[src/rtl/prio_encoder_rr_pkg.sv]
`default_nettype none
// ============================================================================
// encoder_pkg : shared constants for the round-robin priority encoder
// Rev 1.0
// ============================================================================
package encoder_pkg;
  localparam int MODE_FIXED = 0;
  localparam int MODE_RR    = 1;
endpackage
`default_nettype wire

[src/rtl/prio_encoder_rr_if.sv]
`default_nettype none
// ============================================================================
// prio_encoder_rr_if : request/result bundle with valid/ready back-pressure
// Rev 1.0
// ============================================================================
interface prio_encoder_rr_if #(
  parameter int N = 8
);
  localparam int W = $clog2(N);

  logic         en;
  logic [N-1:0] req;
  logic         out_ready;
  logic         out_valid;
  logic [W-1:0] out_idx;
  logic [N-1:0] out_onehot;
  logic         out_multi;

  modport master (
    output en, req, out_ready,
    input  out_valid, out_idx, out_onehot, out_multi
  );

  modport slave (
    input  en, req, out_ready,
    output out_valid, out_idx, out_onehot, out_multi
  );
endinterface
`default_nettype wire

[src/rtl/prio_encoder_rr_scan.sv]
`default_nettype none
// ============================================================================
// prio_scan : finds the first set bit scanning downward from start, wrapping
// Rev 1.0
// ============================================================================
module prio_scan #(
  parameter  int N = 8,
  localparam int W = $clog2(N)
) (
  input  logic [N-1:0] vec,
  input  logic [W-1:0] start,
  output logic         found,
  output logic [W-1:0] idx
);
  always_comb begin : scan
    int p;
    found = 1'b0;
    idx   = '0;
    p     = 0;
    for (int k = 0; k < N; k++) begin
      p = int'(start) - k;
      if (p < 0) p = p + N;
      if (!found && vec[p]) begin
        found = 1'b1;
        idx   = W'(p);
      end
    end
  end
endmodule
`default_nettype wire

[src/rtl/prio_encoder_rr.sv]
`default_nettype none
// ============================================================================
// prio_encoder_rr : N-input priority encoder, fixed or round-robin, registered
// Rev 1.0
// ============================================================================
module prio_encoder_rr
  import encoder_pkg::*;
#(
  parameter int N    = 8,
  parameter int MODE = MODE_FIXED
) (
  input  logic             clk,
  input  logic             rst,
  prio_encoder_rr_if.slave bus
);
  localparam int W = $clog2(N);

  logic         w_found;
  logic         w_capture;
  logic         w_multi;
  logic [W-1:0] w_start;
  logic [W-1:0] w_win;

  logic         r_valid;
  logic [W-1:0] r_idx;
  logic [N-1:0] r_onehot;
  logic         r_multi;

  prio_scan #(.N(N)) u_scan (
    .vec   (bus.req),
    .start (w_start),
    .found (w_found),
    .idx   (w_win)
  );

  // A held result blocks capture unless the consumer takes it this cycle.
  assign w_capture = bus.en & w_found & (~r_valid | bus.out_ready);
  assign w_multi   = |(bus.req & (bus.req - N'(1)));

  generate
    if (MODE == MODE_RR) begin : g_rr
      logic [W-1:0] r_ptr;

      // The granted input drops to lowest priority for the next arbitration.
      always_ff @(posedge clk or posedge rst) begin
        if (rst) begin
          r_ptr <= W'(N - 1);
        end else if (w_capture) begin
          r_ptr <= (w_win == '0) ? W'(N - 1) : (w_win - W'(1));
        end
      end

      assign w_start = r_ptr;
    end else begin : g_fixed
      assign w_start = W'(N - 1);
    end
  endgenerate

  always_ff @(posedge clk or posedge rst) begin
    if (rst) begin
      r_valid  <= 1'b0;
      r_idx    <= '0;
      r_onehot <= '0;
      r_multi  <= 1'b0;
    end else if (w_capture) begin
      r_valid  <= 1'b1;
      r_idx    <= w_win;
      r_onehot <= N'(1) << w_win;
      r_multi  <= w_multi;
    end else if (r_valid && bus.out_ready) begin
      r_valid  <= 1'b0;
    end
  end

  assign bus.out_valid  = r_valid;
  assign bus.out_idx    = r_idx;
  assign bus.out_onehot = r_onehot;
  assign bus.out_multi  = r_multi;
endmodule
`default_nettype wire

[src/flat_wrapper.sv]
// flat-port wrapper written by rule: the top's interface ports become plain ports
module prio_encoder_rr_flat import encoder_pkg::*;
#(
  parameter int N    = 8,
  parameter int MODE = MODE_FIXED
)
  (clk, rst, bus_en, bus_req, bus_out_ready, bus_out_valid, bus_out_idx, bus_out_onehot, bus_out_multi);
  prio_encoder_rr_if #(.N(N)) bus_i ();
  input  logic clk;
  input  logic rst;
  input wire logic [$bits(bus_i.en)-1:0] bus_en;
  input wire logic [$bits(bus_i.req)-1:0] bus_req;
  input wire logic [$bits(bus_i.out_ready)-1:0] bus_out_ready;
  output wire logic [$bits(bus_i.out_valid)-1:0] bus_out_valid;
  output wire logic [$bits(bus_i.out_idx)-1:0] bus_out_idx;
  output wire logic [$bits(bus_i.out_onehot)-1:0] bus_out_onehot;
  output wire logic [$bits(bus_i.out_multi)-1:0] bus_out_multi;
  assign bus_i.en = bus_en;
  assign bus_i.req = bus_req;
  assign bus_i.out_ready = bus_out_ready;
  assign bus_out_valid = bus_i.out_valid;
  assign bus_out_idx = bus_i.out_idx;
  assign bus_out_onehot = bus_i.out_onehot;
  assign bus_out_multi = bus_i.out_multi;
  prio_encoder_rr #(.N(N), .MODE(MODE)) u_core (.clk(clk), .rst(rst), .bus(bus_i));
endmodule
[config.mk]
export PLATFORM = ihp-sg13g2
export DESIGN_NAME = prio_encoder_rr_flat
export DESIGN_NICKNAME = d
export VERILOG_FILES = /design/src/rtl/prio_encoder_rr_pkg.sv /design/src/rtl/prio_encoder_rr_if.sv /design/src/rtl/prio_encoder_rr_scan.sv /design/src/rtl/prio_encoder_rr.sv /design/src/flat_wrapper.sv
export SDC_FILE = /design/constraint.sdc
export NUM_CORES = 1
export LEC_CHECK = 0
export BUFFER_PORTS_ARGS = -buffer_cell sg13g2_buf_2
export CAP_MARGIN = 30
export CORE_AREA = 18 18 81 84
export DETAILED_ROUTE_END_ITERATION = 16
export DIE_AREA = 0 0 99 102
export GPL_TIMING_DRIVEN = 0
export SLEW_MARGIN = 20
export SYNTH_ARGS = -nofsm -noshare
export SYNTH_HDL_FRONTEND = slang
export SYNTH_SLANG_ARGS = --single-unit
[constraint.sdc]
create_clock -name clk -period 1.2 [get_ports clk]
set_clock_uncertainty 0.05 [all_clocks]
set_input_delay 0.24 -clock clk [delete_from_list [all_inputs] [get_ports clk]]
set_output_delay 0.24 -clock clk [all_outputs]
set_load 0.005 [all_outputs]
==> metrics.md, run 1 <==
| Metric | Value |
|---|---|
| Status | completed |
| IO Port Bufs | 24 |
| Metal3 wire length | about 1200 um |
| ANT nets after route | 0 |
| Most common cell after layout, fill and taps aside | buf_2 |
| Reg2reg path depth | 7 |
| Vias post-DR | 590 |
| Drt total wl | 2434 um |
| Synth top area share | 52.47% |
| Clk sinks | 13 |
| Setup crit end | u_core.bus.out_idx[2] |
| Initial Utilization | 30.27% |
| DR pass1 iterations | 4 |
| Share of post-route cells with drive strength above 1 | around 37% |
| Io pins | 25 |
| CORE AREA | 0.004010 mm2 |
| Nets | 115 |
| Worst-Skew Late Latency | about 0.17 ns |
| Post-Synthesis Cells | between 60 and 70 |
| CP max-delay cell | a221oi_1 |
| Crit. End Element | flip-flop |
| Max-slew headroom | 90.44% |
| Worst Setup SP | bus_req[7] |
| Family with the most delay on the worst path | buffers and inverters |
| Well Taps | 0 |
| Hold Fails Final Rpt | 0 |
| Largest family of logic cells by synthesized area | simple AND/OR/NAND/NOR gates |
| Post-synthesis mux area share | 8.221% |
| Syn. warnings | 1 |
| XOR/XNOR Fraction of Synth Area | 0% |
| Remaining Overflow, GRT | 0 |
| Crit-path max FO | 8 |
| Initial antenna violation count | 0 |
| Fillcell total | 265 |
| Pwr Density | 565.6 mW/mm2 |
| Routed len/inst | 23.86 um |
| Hold Path Stages | 3 |
| Die area | between 0.01 and 0.015 mm2 |
| Final Hold Slack | 0.2118 ns |
| Htree depth | 1 |
| Max stage delay on crit path | 0.14 ns |
| Final setup fails | 0 |
| Worst Path Buf+Inv | 5 |
| Post-synthesis simple-gate area fraction | 18.54% |
| Cell Rows | 17 |
| WL Metal2 | ~1200 um |
| WP data required | 1.20 ns |
| Peak supply drop | between 5 and 6 mV |
| Max cap viols | 0 |
| Power consumption | 857.9 uW |
| CTS tree | built |
| Vias in the first global route | 653 |
| CTS root buf | buf_2 |
| Compound-gate portion of the synthesized area | 13.60% |
| RSZ-0062 raised after global routing | false |
| Dominant cells by area after synthesis | dfrbpq_1 52%, mux2_2 8.2%, o21ai_1 5.2%, nor2_1 4.2%, inv_1 4.0% |
| Most frequent cells in the layout | 28 x buf_2, 13 x dfrbpq_1, 10 x inv_1 |
| Synthesized area | 0.001214 mm2 |
| Synth unique cells | 19 |
| Final Util | between 30 and 40% |
| Placer Congestion | 0.5033 |
| DRC viols | 0 |
| Layout overhead on the synthesized area | 24.96% |
| DR vias/cell | 5.784 |
| Yosys reg bits | 13 |
| Leakage | between 0.15 and 0.2 uW |
| Critical path class | primary input to flip-flop |
| Largest net degree at the start of global routing | 9 |
| Initial DRC Count | 62 |
| Fin area | 0.001517 mm2 |
| Die width | 99 um |
| Worst hold path class | primary input to flip-flop |
| Slew Viols, Final | 0 |
| Least-Margin Pin Slew | 0.2396 ns |
| DR top layer | Metal4 |
| Metal4 routed WL | ~22 um |
| Hpwl dp | between 2000 and 2500 um |
| CP startpoint kind | primary input |
| Cell taking the most area after synthesis | dfrbpq_1 |
| Reg2reg end | u_core.bus.out_idx[2] |
| Die H | 102 um |
| RR Startpoint | u_core.bus.out_valid |
| Maximum clock frequency | 911.3 MHz |
| Crit path cell chain | buf_2 > nor4_2 > a221oi_1 > buf_4 > buf_4 > buf_8 > buf_2 > nor2_1 > a21oi_1 |
| Placed inst area | 0.001461 mm2 |
| Clk buf depth | 2 |
| Minimum clock period | 1.097 ns |
| Avg Inst Size Synth | 17.85 um2 |
| Hold-fix buffers, CTS | 0 |
| First-pass GRT wire length | just over 4000 um |
| Final period utilization | 91.44% |
| Clock transition at the registers of the reported paths | 0.07 ns |
| Seq/Total Area, Yosys | about 52% |
| R2R Setup Slk | around 0.11 ns |
| ANT cells | 0 |
| Syn nets | 80 |
| Tot GR Track Use | 3.734% |
| TritonCTS buffer count | 3 |
| CP Depth | 9 |
| Critical path arrival | 1.10 ns |
| Max-fanout violation count | 0 |
==> state kept, by name, summed over array words and instances (netlist names) <==
name / count
u_core.bus.out_idx: 3
u_core.bus.out_multi: 1
u_core.bus.out_onehot: 8
u_core.bus.out_valid: 1
==> per-stage QoR <==
step	setup TNS (ns)	std cells	setup WS, ns
after floorplan	0	68	0.1556
after global placement	-0.2682	92	-0.05706
after detailed placement	-3.349	96	-0.4042
after CTS	0	102	0.003306
after global routing	0	102	0.005110
final	0	102	0.1027
==> power breakdown <==
| part | internal (uW) | switching, uW |
|---|---|---|
| Sequential | 600 | 8.41 |
| Clock | 52.8 | 87.0 |
| Combinational | 58.3 | 51.4 |
| Total | 711 | 147 |
==> per-layer routing <==
layer | vias to the layer above | GRT usage, %
Metal5 | - | 0
Metal1 | 317 | -
Metal2 | 268 | 8.651
Metal4 | 0 | 0
Metal3 | 5 | 6.466
==> synthesized netlist by cell type <==
master    number
dfrbpq_1      13
inv_1          9
nor2_1         7
o21ai_1        7
a21oi_1        5
mux2_2         5
nor3_1         4
a221oi_1       3
nand3_1        3
nand2_1        2
nor4_2         2
a21o_1         1
and3_1         1
buf_4          1
buf_8          1
nand2b_1       1
nand4_1        1
nor2b_1        1
nor4_1         1
==> what timing repair did <==
item | in CTS | in global routing
pin swaps | 2 | 1
gates resized for setup | 1 | 2
setup endpoints to repair | 8 | 6
setup buffers | 2 | 0
==> worst reg2reg max path: cells and delay by family (launching register included) <==
family,cells,stage delay (ns)
compound gates,2,0.21
flops,1,0.21
buf+inv,4,0.45
simple gates,1,0.05
==> cell families after synthesis <==
| logic type | after synthesis |
|---|---|
| muxes | 5 |
| and+or+nand+nor | 23 |
| DFF | 13 |
| buffers and inverters | 11 |
| AOI/OAI and AO/OA | 16 |
==> worst min-delay path by stage <==
stage | start | to | slack (ns)
4_1_cts | bus_req[5] | u_core.bus.out_onehot[5] | 0.20
2_1_floorplan | u_core.bus.out_onehot[3] | u_core.bus.out_onehot[3] | 0.23
6_report | bus_req[5] | u_core.bus.out_onehot[5] | 0.21
5_1_grt | bus_req[5] | u_core.bus.out_onehot[5] | 0.20
3_3_place_gp | u_core.bus.out_onehot[5] | u_core.bus.out_onehot[5] | 0.24
3_5_place_dp | u_core.bus.out_onehot[5] | u_core.bus.out_onehot[5] | 0.24
==> final cells by class <==
class	count	area (um2)	area share [%]
Multi-Input combinational cell	44	489.9	32.30
Sequential cell	13	636.9	41.99
Clock buffer	3	27.22	1.794
Inverter	9	48.99	3.230
Buffer	2	38.10	2.512
Clock inverter	1	5.443	0.3589
Timing Repair Buffer	30	270.3	17.82
Power figures use the tool's default switching activity.
==> run 2: changes to the inputs <==
==> constraint.sdc (replaced) <==
create_clock -name clk -period 1.05 [get_ports clk]
set_clock_uncertainty 0.05 [all_clocks]
set_input_delay 0.21 -clock clk [delete_from_list [all_inputs] [get_ports clk]]
set_output_delay 0.21 -clock clk [all_outputs]
set_load 0.005 [all_outputs]
==> run 2 against run 1 <==
  * Clock power grew 14%
  * Die area is the same
  * Combinational power is 33% higher
  * Utilization is 2.4 points higher
  * Non-clock buffer count grew 3
  * Design area grew 6.3%
  * Worst hold slack lost 0.057 ns
  * Worst setup slack got worse by 0.038 ns
  * Power is 17% higher
  * Flip-flop and latch count did not move
  * Sequential power grew 14%
  * Count of clock-buffer cells in the layout unchanged
  * Critical path type unchanged
==> metrics.md, run 2 (synthesized netlist as in run 1, its figures left out) <==
| Metric | Value |
|---|---|
| Status | completed |
| Total area of multi-input combinational cells | 493.5 um2 (+0.74%) |
| Crit. End Element | flip-flop |
| GR Layer Usage Metal2 | 8.698% (+0.047 points) |
| Htree depth | 1 (unchanged) |
| Well Taps | 0 (unchanged) |
| Die width | 99 um (unchanged) |
| Worst-Skew Late Latency | 0.17 ns (about the same) |
| Routed len/inst | 23.74 um (-0.50%) |
| Maximum clock frequency | between 1000 and 1500 MHz |
| Initial Utilization | 30.27% (unchanged) |
| Minimum clock period | 0.9856 ns |
| Peak supply drop | 9.217 mV (+61%) |
| Critical path arrival | 0.98 ns (-0.12 ns) |
| Register Area | 636.9 um2 (unchanged) |
| Cell Rows | 17 (unchanged) |
| Max-fanout violation count | 0 (unchanged) |
| Clock share of power | 16.0% (-0.3 points) |
| IO Port Bufs | 24 (unchanged) |
| Hold Path Stages | 3 (unchanged) |
| Seq pwr share | 69.4% (-1.5 points) |
| Largest net degree at the start of global routing | 9 (unchanged) |
| Die area | 0.01010 mm2 (unchanged) |
| Vias in the first global route | 664 (+1.7%) |
| CP startpoint kind | primary input |
| Pwr Density | 621.2 mW/mm2 (+9.8%) |
| Critical path class | primary input to flip-flop |
| DR pass1 iterations | 4 (unchanged) |
| Vias post-DR | 609 (+3.2%) |
| Final Hold Slack | 0.1553 ns (-0.05656 ns) |
| Metal4 Use GR | 0% (unchanged) |
| Die H | 102 um (unchanged) |
| Least-Margin Pin Slew | 0.2380 ns (-0.001686 ns) |
| Setup tns final | 0 ns (unchanged) |
| Share of post-route cells with drive strength above 1 | 37.14% (-0.11 points) |
| Leakage | 0.1576 uW (-2.9%) |
| Final setup fails | 0 (unchanged) |
| CP most frequent cell | buf_8 |
| Max stage delay on crit path | 0.16 ns (+0.02 ns) |
| Io pins | 25 (unchanged) |
| Hold-fix buffers, CTS | 0 (unchanged) |
| CP max-delay cell | nor4_2 |
| Crit path cell chain | buf_2 > nor4_2 > a221oi_1 > buf_4 > buf_16 > buf_8 > buf_8 > o21ai_1 |
| Remaining Overflow, GRT | 0 (unchanged) |
| Grt peak-use layer | Metal2 |
| Initial antenna violation count | 0 (unchanged) |
| TritonCTS buffer count | 3 (unchanged) |
| Internal Pwr Total | 829.6 uW (+17%) |
| Fillcell total | 266 (+0.38%) |
| WP data required | 1.05 ns (-0.15 ns) |
| Final period utilization | about 94% |
| Crit-path max FO | 8 (unchanged) |
| Layout overhead on the synthesized area | 32.88% |
| Max cap viols | 0 (unchanged) |
| CTS root buf | buf_2 |
| Clk sinks | 13 (unchanged) |
| ANT cells | 0 (unchanged) |
| Tot GR Track Use | 3.765% (+0.031 points) |
| CORE AREA | 0.004010 mm2 (unchanged) |
| Power consumption | 1002 uW (+17%) |
| CTS tree | built |
| First-pass GRT wire length | 4104 um (+1.6%) |
| Switching part of the total | 17.19% (+0.078 points) |
| Switching pwr | 172.3 uW (+17%) |
| Non-Filler Instances | 105 (+2.9%) |
| Initial DRC Count | 79 (+27%) |
| Hpwl dp | 2002 um (unchanged) |
| Clk buf depth | 2 (unchanged) |
| Number of flip-flops under the largest register name | 8 (unchanged) |
| Most frequent cells in the layout | 24 x buf_2, 13 x dfrbpq_1, 10 x inv_1 |
| Max-slew headroom | 90.51% (about the same) |
| Drt total wl | 2493 um (+2.4%) |
| Nets | 118 (+2.6%) |
| ANT nets after route | 0 (unchanged) |
| Hold Fails Final Rpt | 0 (unchanged) |
| Metal3 GRT Util | 6.540% (+0.074 points) |
| Placer Congestion | 0.5033 (unchanged) |
| Clock transition at the registers of the reported paths | 0.07 ns (about the same) |
| Reg2reg path depth | 7 (unchanged) |
| Slew Viols, Final | 0 (unchanged) |
| Dpl cells | 96 (unchanged) |
| DRC viols | 0 (unchanged) |
| Worst hold path class | primary input to flip-flop |
| DR vias/cell | 5.800 (+0.27%) |
| Logic gate share of total power | 14.6% (+1.8 points) |
| Most common cell after layout, fill and taps aside | buf_2 |
run 2: layout make-up:
| type | count | share of cell area [%] |
|---|---|---|
| timing repair buffer | 33 | 22.50 |
| clock buffer | 3 | 1.687 |
| inverter | 9 | 3.037 |
| clock inverter | 1 | 0.3375 |
| multi-input combinational | 44 | 30.60 |
| sequential | 13 | 39.48 |
| buffer | 2 | 2.362 |
run 2: power groups by stage:
stage	Sequential (uW)	Clock, uW	Combinational (uW)
after global placement	708	0	117
after floorplan	708	0	58.5
after CTS	695	166	131
final	695	160	146
after global routing	696	187	161
after detailed placement	709	0	124
run 2: timing repair:
action / in CTS / in global routing
pin swaps: 2 / 3
setup endpoints to repair: 11 / 6
setup buffers: 4 / 1
resized for setup: 4 / 7
run 2: metrics by stage:
stage               setup slack [ns]  util (%)  instance area (um2)
floorplan                    0.03561         -                 1214
global placement             -0.1771     35.70                 1432
detailed placement           -0.5242     36.43                 1461
CTS                         0.001123     38.33                 1537
global route               -0.004266     40.23                 1613
finish                       0.06437     40.23                 1613
run 2: path summary, 6_finish.rpt:
kind                                     startpoint                       end  slack, ns
setup / recovery                         bus_req[2]  u_core.bus.out_onehot[2]       0.06
hold / removal                           bus_req[5]  u_core.bus.out_onehot[5]       0.16
setup reg to reg               u_core.bus.out_valid     u_core.bus.out_idx[2]       0.08
hold reg to reg            u_core.bus.out_onehot[2]  u_core.bus.out_onehot[2]       0.26
max in group asynchronous                       rst     u_core.bus.out_idx[2]       0.47
min in group asynchronous                       rst  u_core.bus.out_onehot[5]       0.37
run 2: worst max-delay path: cells and delay by family:
family | cells | cell delay, ns
AO/OA/AOI/OAI | 2 | 0.20
AND/OR/NAND/NOR | 1 | 0.16
buffers and inverters | 5 | 0.42
run 2: routing by layer:
metal | wire length [um] | up-vias
Metal4 | 23 | 0
Metal3 | 1214 | 5
Metal5 | 0 | -
Metal2 | 1255 | 278
Metal1 | - | 326
==> run 3: changes to the inputs <==
--- a/config.mk
+++ b/config.mk
@@ -7,9 +7,9 @@
 export LEC_CHECK = 0
 export BUFFER_PORTS_ARGS = -buffer_cell sg13g2_buf_2
 export CAP_MARGIN = 30
-export CORE_AREA = 18 18 81 84
+export CORE_AREA = 20 20 83 86
 export DETAILED_ROUTE_END_ITERATION = 16
-export DIE_AREA = 0 0 99 102
+export DIE_AREA = 0 0 103 106
 export GPL_TIMING_DRIVEN = 0
 export SLEW_MARGIN = 20
 export SYNTH_ARGS = -nofsm -noshare
==> run 3 against run 2 <==
  * Sequential power hardly changed
  * Sequential share of layout area down 1.8 points
  * Wire length is 3.3% higher
  * Clock power about the same
  * Flip-flop and latch count unchanged
  * Power up 1.9%
  * First-iteration DRC count is 20% lower
  * Cell count increased by 3.8%
  * Design area up 5.1%
  * Critical path type unchanged
  * Highest routed layer unchanged
==> metrics.md, run 3 (synthesized netlist as in run 1, its figures left out) <==
| Metric | Value |
|---|---|
| Status | completed |
| CORE AREA | 0.003774 mm2 (-5.9%) |
| Minimum clock period | 0.9945 ns (+0.008868 ns) |
| WP data required | 1.05 ns (about the same) |
| Initial DRC Count | 63 (-20%) |
| Hpwl dp | 1975 um (-1.3%) |
| Cell Rows | 16 (-1) |
| Most common cell after layout, fill and taps aside | buf_2 |
| Non-Filler Instances | 109 (+3.8%) |
| Nets | 122 (+3.4%) |
| Die width | 103 um (+4.0%) |
| Slew Viols, Final | 0 (unchanged) |
| Tot GR Track Use | 3.420% (-0.35 points) |
| Final period utilization | 94.71% (+0.84 points) |
| R2R Setup Slk | 0.06 ns (-0.02 ns) |
| Hold Fails Final Rpt | 0 (unchanged) |
| Maximum clock frequency | 1006 MHz (-0.89%) |
| ANT cells | 0 (unchanged) |
| CTS root buf | buf_2 |
| Initial Utilization | 32.16% (+1.9 points) |
| Largest net degree at the start of global routing | 9 (unchanged) |
| Hold path startpoint | bus_req[4] |
| Fillcell total | 233 (-12%) |
| RR Startpoint | u_core.bus.out_valid |
| Max-slew headroom | 90.98% (+0.47 points) |
| Share of post-route cells with drive strength above 1 | 40.37% (+3.2 points) |
| DRC viols | 0 (unchanged) |
| Initial antenna violation count | 0 (unchanged) |
| Critical path arrival | 1.00 ns (+0.02 ns) |
| ANT nets after route | 0 (unchanged) |
| Routed len/inst | 23.63 um (-0.46%) |
| Peak supply drop | 2.462 mV (-73%) |
| Remaining Overflow, GRT | 0 (unchanged) |
| Layout overhead on the synthesized area | 39.61% |
| Critical path class | primary input to flip-flop |
| Worst Setup SP | bus_req[5] |
| Clock transition at the registers of the reported paths | 0.08 ns (about the same) |
| Leakage | 0.1404 uW (-11%) |
| Reg2reg path depth | 5 (-2) |
| Crit. End Element | flip-flop |
| IO Port Bufs | 24 (unchanged) |
| Clk sinks | 13 (unchanged) |
| RSZ-0062 raised after global routing | true |
| Placer Congestion | 0.5293 (+5.2%) |
| Pwr Density | 602.7 mW/mm2 (-3.0%) |
| Crit-path max FO | 8 (unchanged) |
| Hold Path Stages | 3 (unchanged) |
| Final setup fails | 0 (unchanged) |
| CTS tree | built |
| Vias post-DR | 621 (+2.0%) |
| Die H | 106 um (+3.9%) |
| First-pass GRT wire length | 3952 um (-3.7%) |
| CP startpoint kind | primary input |
| Vias in the first global route | 639 (-3.8%) |
| DR vias/cell | 5.697 (-1.8%) |
| Worst-Skew Late Latency | 0.17 ns (about the same) |
| Dpl cells | 96 (unchanged) |
| Clk buf depth | 2 (unchanged) |
| Htree depth | 1 (unchanged) |
| Worst hold path class | primary input to flip-flop |
| TritonCTS buffer count | 3 (unchanged) |
| Drt total wl | 2576 um (+3.3%) |
| Least-Margin Pin Slew | 0.2263 ns (-0.01168 ns) |
| DR pass1 iterations | 4 (unchanged) |
| Most frequent cells in the layout | 27 x buf_2, 12 x dfrbpq_1, 10 x inv_1 |
| Number of flip-flops under the largest register name | 8 (unchanged) |
| Final Hold Slack | 0.1809 ns (+0.02564 ns) |
| Setup tns final | 0 ns (unchanged) |
| Max cap viols | 0 (unchanged) |
| Io pins | 25 (unchanged) |
| Max-fanout violation count | 0 (unchanged) |
| Well Taps | 0 (unchanged) |
| Die area | 0.01092 mm2 (+8.1%) |
[run 3: power by group]
part	switching, uW	total [uW]	internal (uW)
Clock	99.4	160	60.3
Sequential	10.4	697	686
Combinational	66.9	165	97.8
Total	177	1020	845
[run 3: final cells by class]
class,instances,area [um2],area share (%)
multi-input cells,44,502.6,29.66
plain buffers,2,59.88,3.533
inverters,9,48.99,2.891
repair buffers,37,411.9,24.30
flip-flops and latches,13,638.7,37.69
clock inverters,1,5.443,0.3212
clock buffers,3,27.22,1.606
[run 3: metrics by stage]
step | power, uW | setup WS, ns | area, um2 | util, %
global placement | 826.7 | -0.1889 | 1432 | 37.93
finish | 1021 | 0.05550 | 1695 | 44.90
detailed placement | 833.2 | -0.5175 | 1461 | 38.70
floorplan | 766.6 | 0.03561 | 1214 | -
global route | 1059 | -0.01209 | 1695 | 44.90
CTS | 994.8 | 0.03205 | 1548 | 41.01
[run 3: worst max-delay path, stage by stage]
cell      delay, ns
buf_2          0.08
nor4_2         0.17
a221oi_1       0.11
buf_4          0.11
buf_16         0.08
buf_16         0.07
buf_16         0.07
o21ai_1        0.09
[run 3: final timing paths]
path,to
setup / recovery,u_core.bus.out_onehot[2]
hold / removal,u_core.bus.out_onehot[4]
setup reg to reg,u_core.bus.out_onehot[7]
hold reg to reg,u_core.bus.out_onehot[4]
max in group asynchronous,u_core.bus.out_idx[0]
min in group asynchronous,u_core.bus.out_onehot[4]
[run 3: timing repair]
item	in CTS	in global routing
setup buffers	4	6
resized for setup	6	11
setup endpoints to repair	12	6
pin swaps	2	3
endpoints found under the hold margin	0	0
hold buffers	0	0
[run 3: metal layers]
| layer | track usage [%] | routed length (um) |
|---|---|---|
| Metal2 | 7.448 | 1231 |
| Metal3 | 6.353 | 1295 |
| Metal5 | 0 | 0 |
| Metal4 | 0 | 49 |
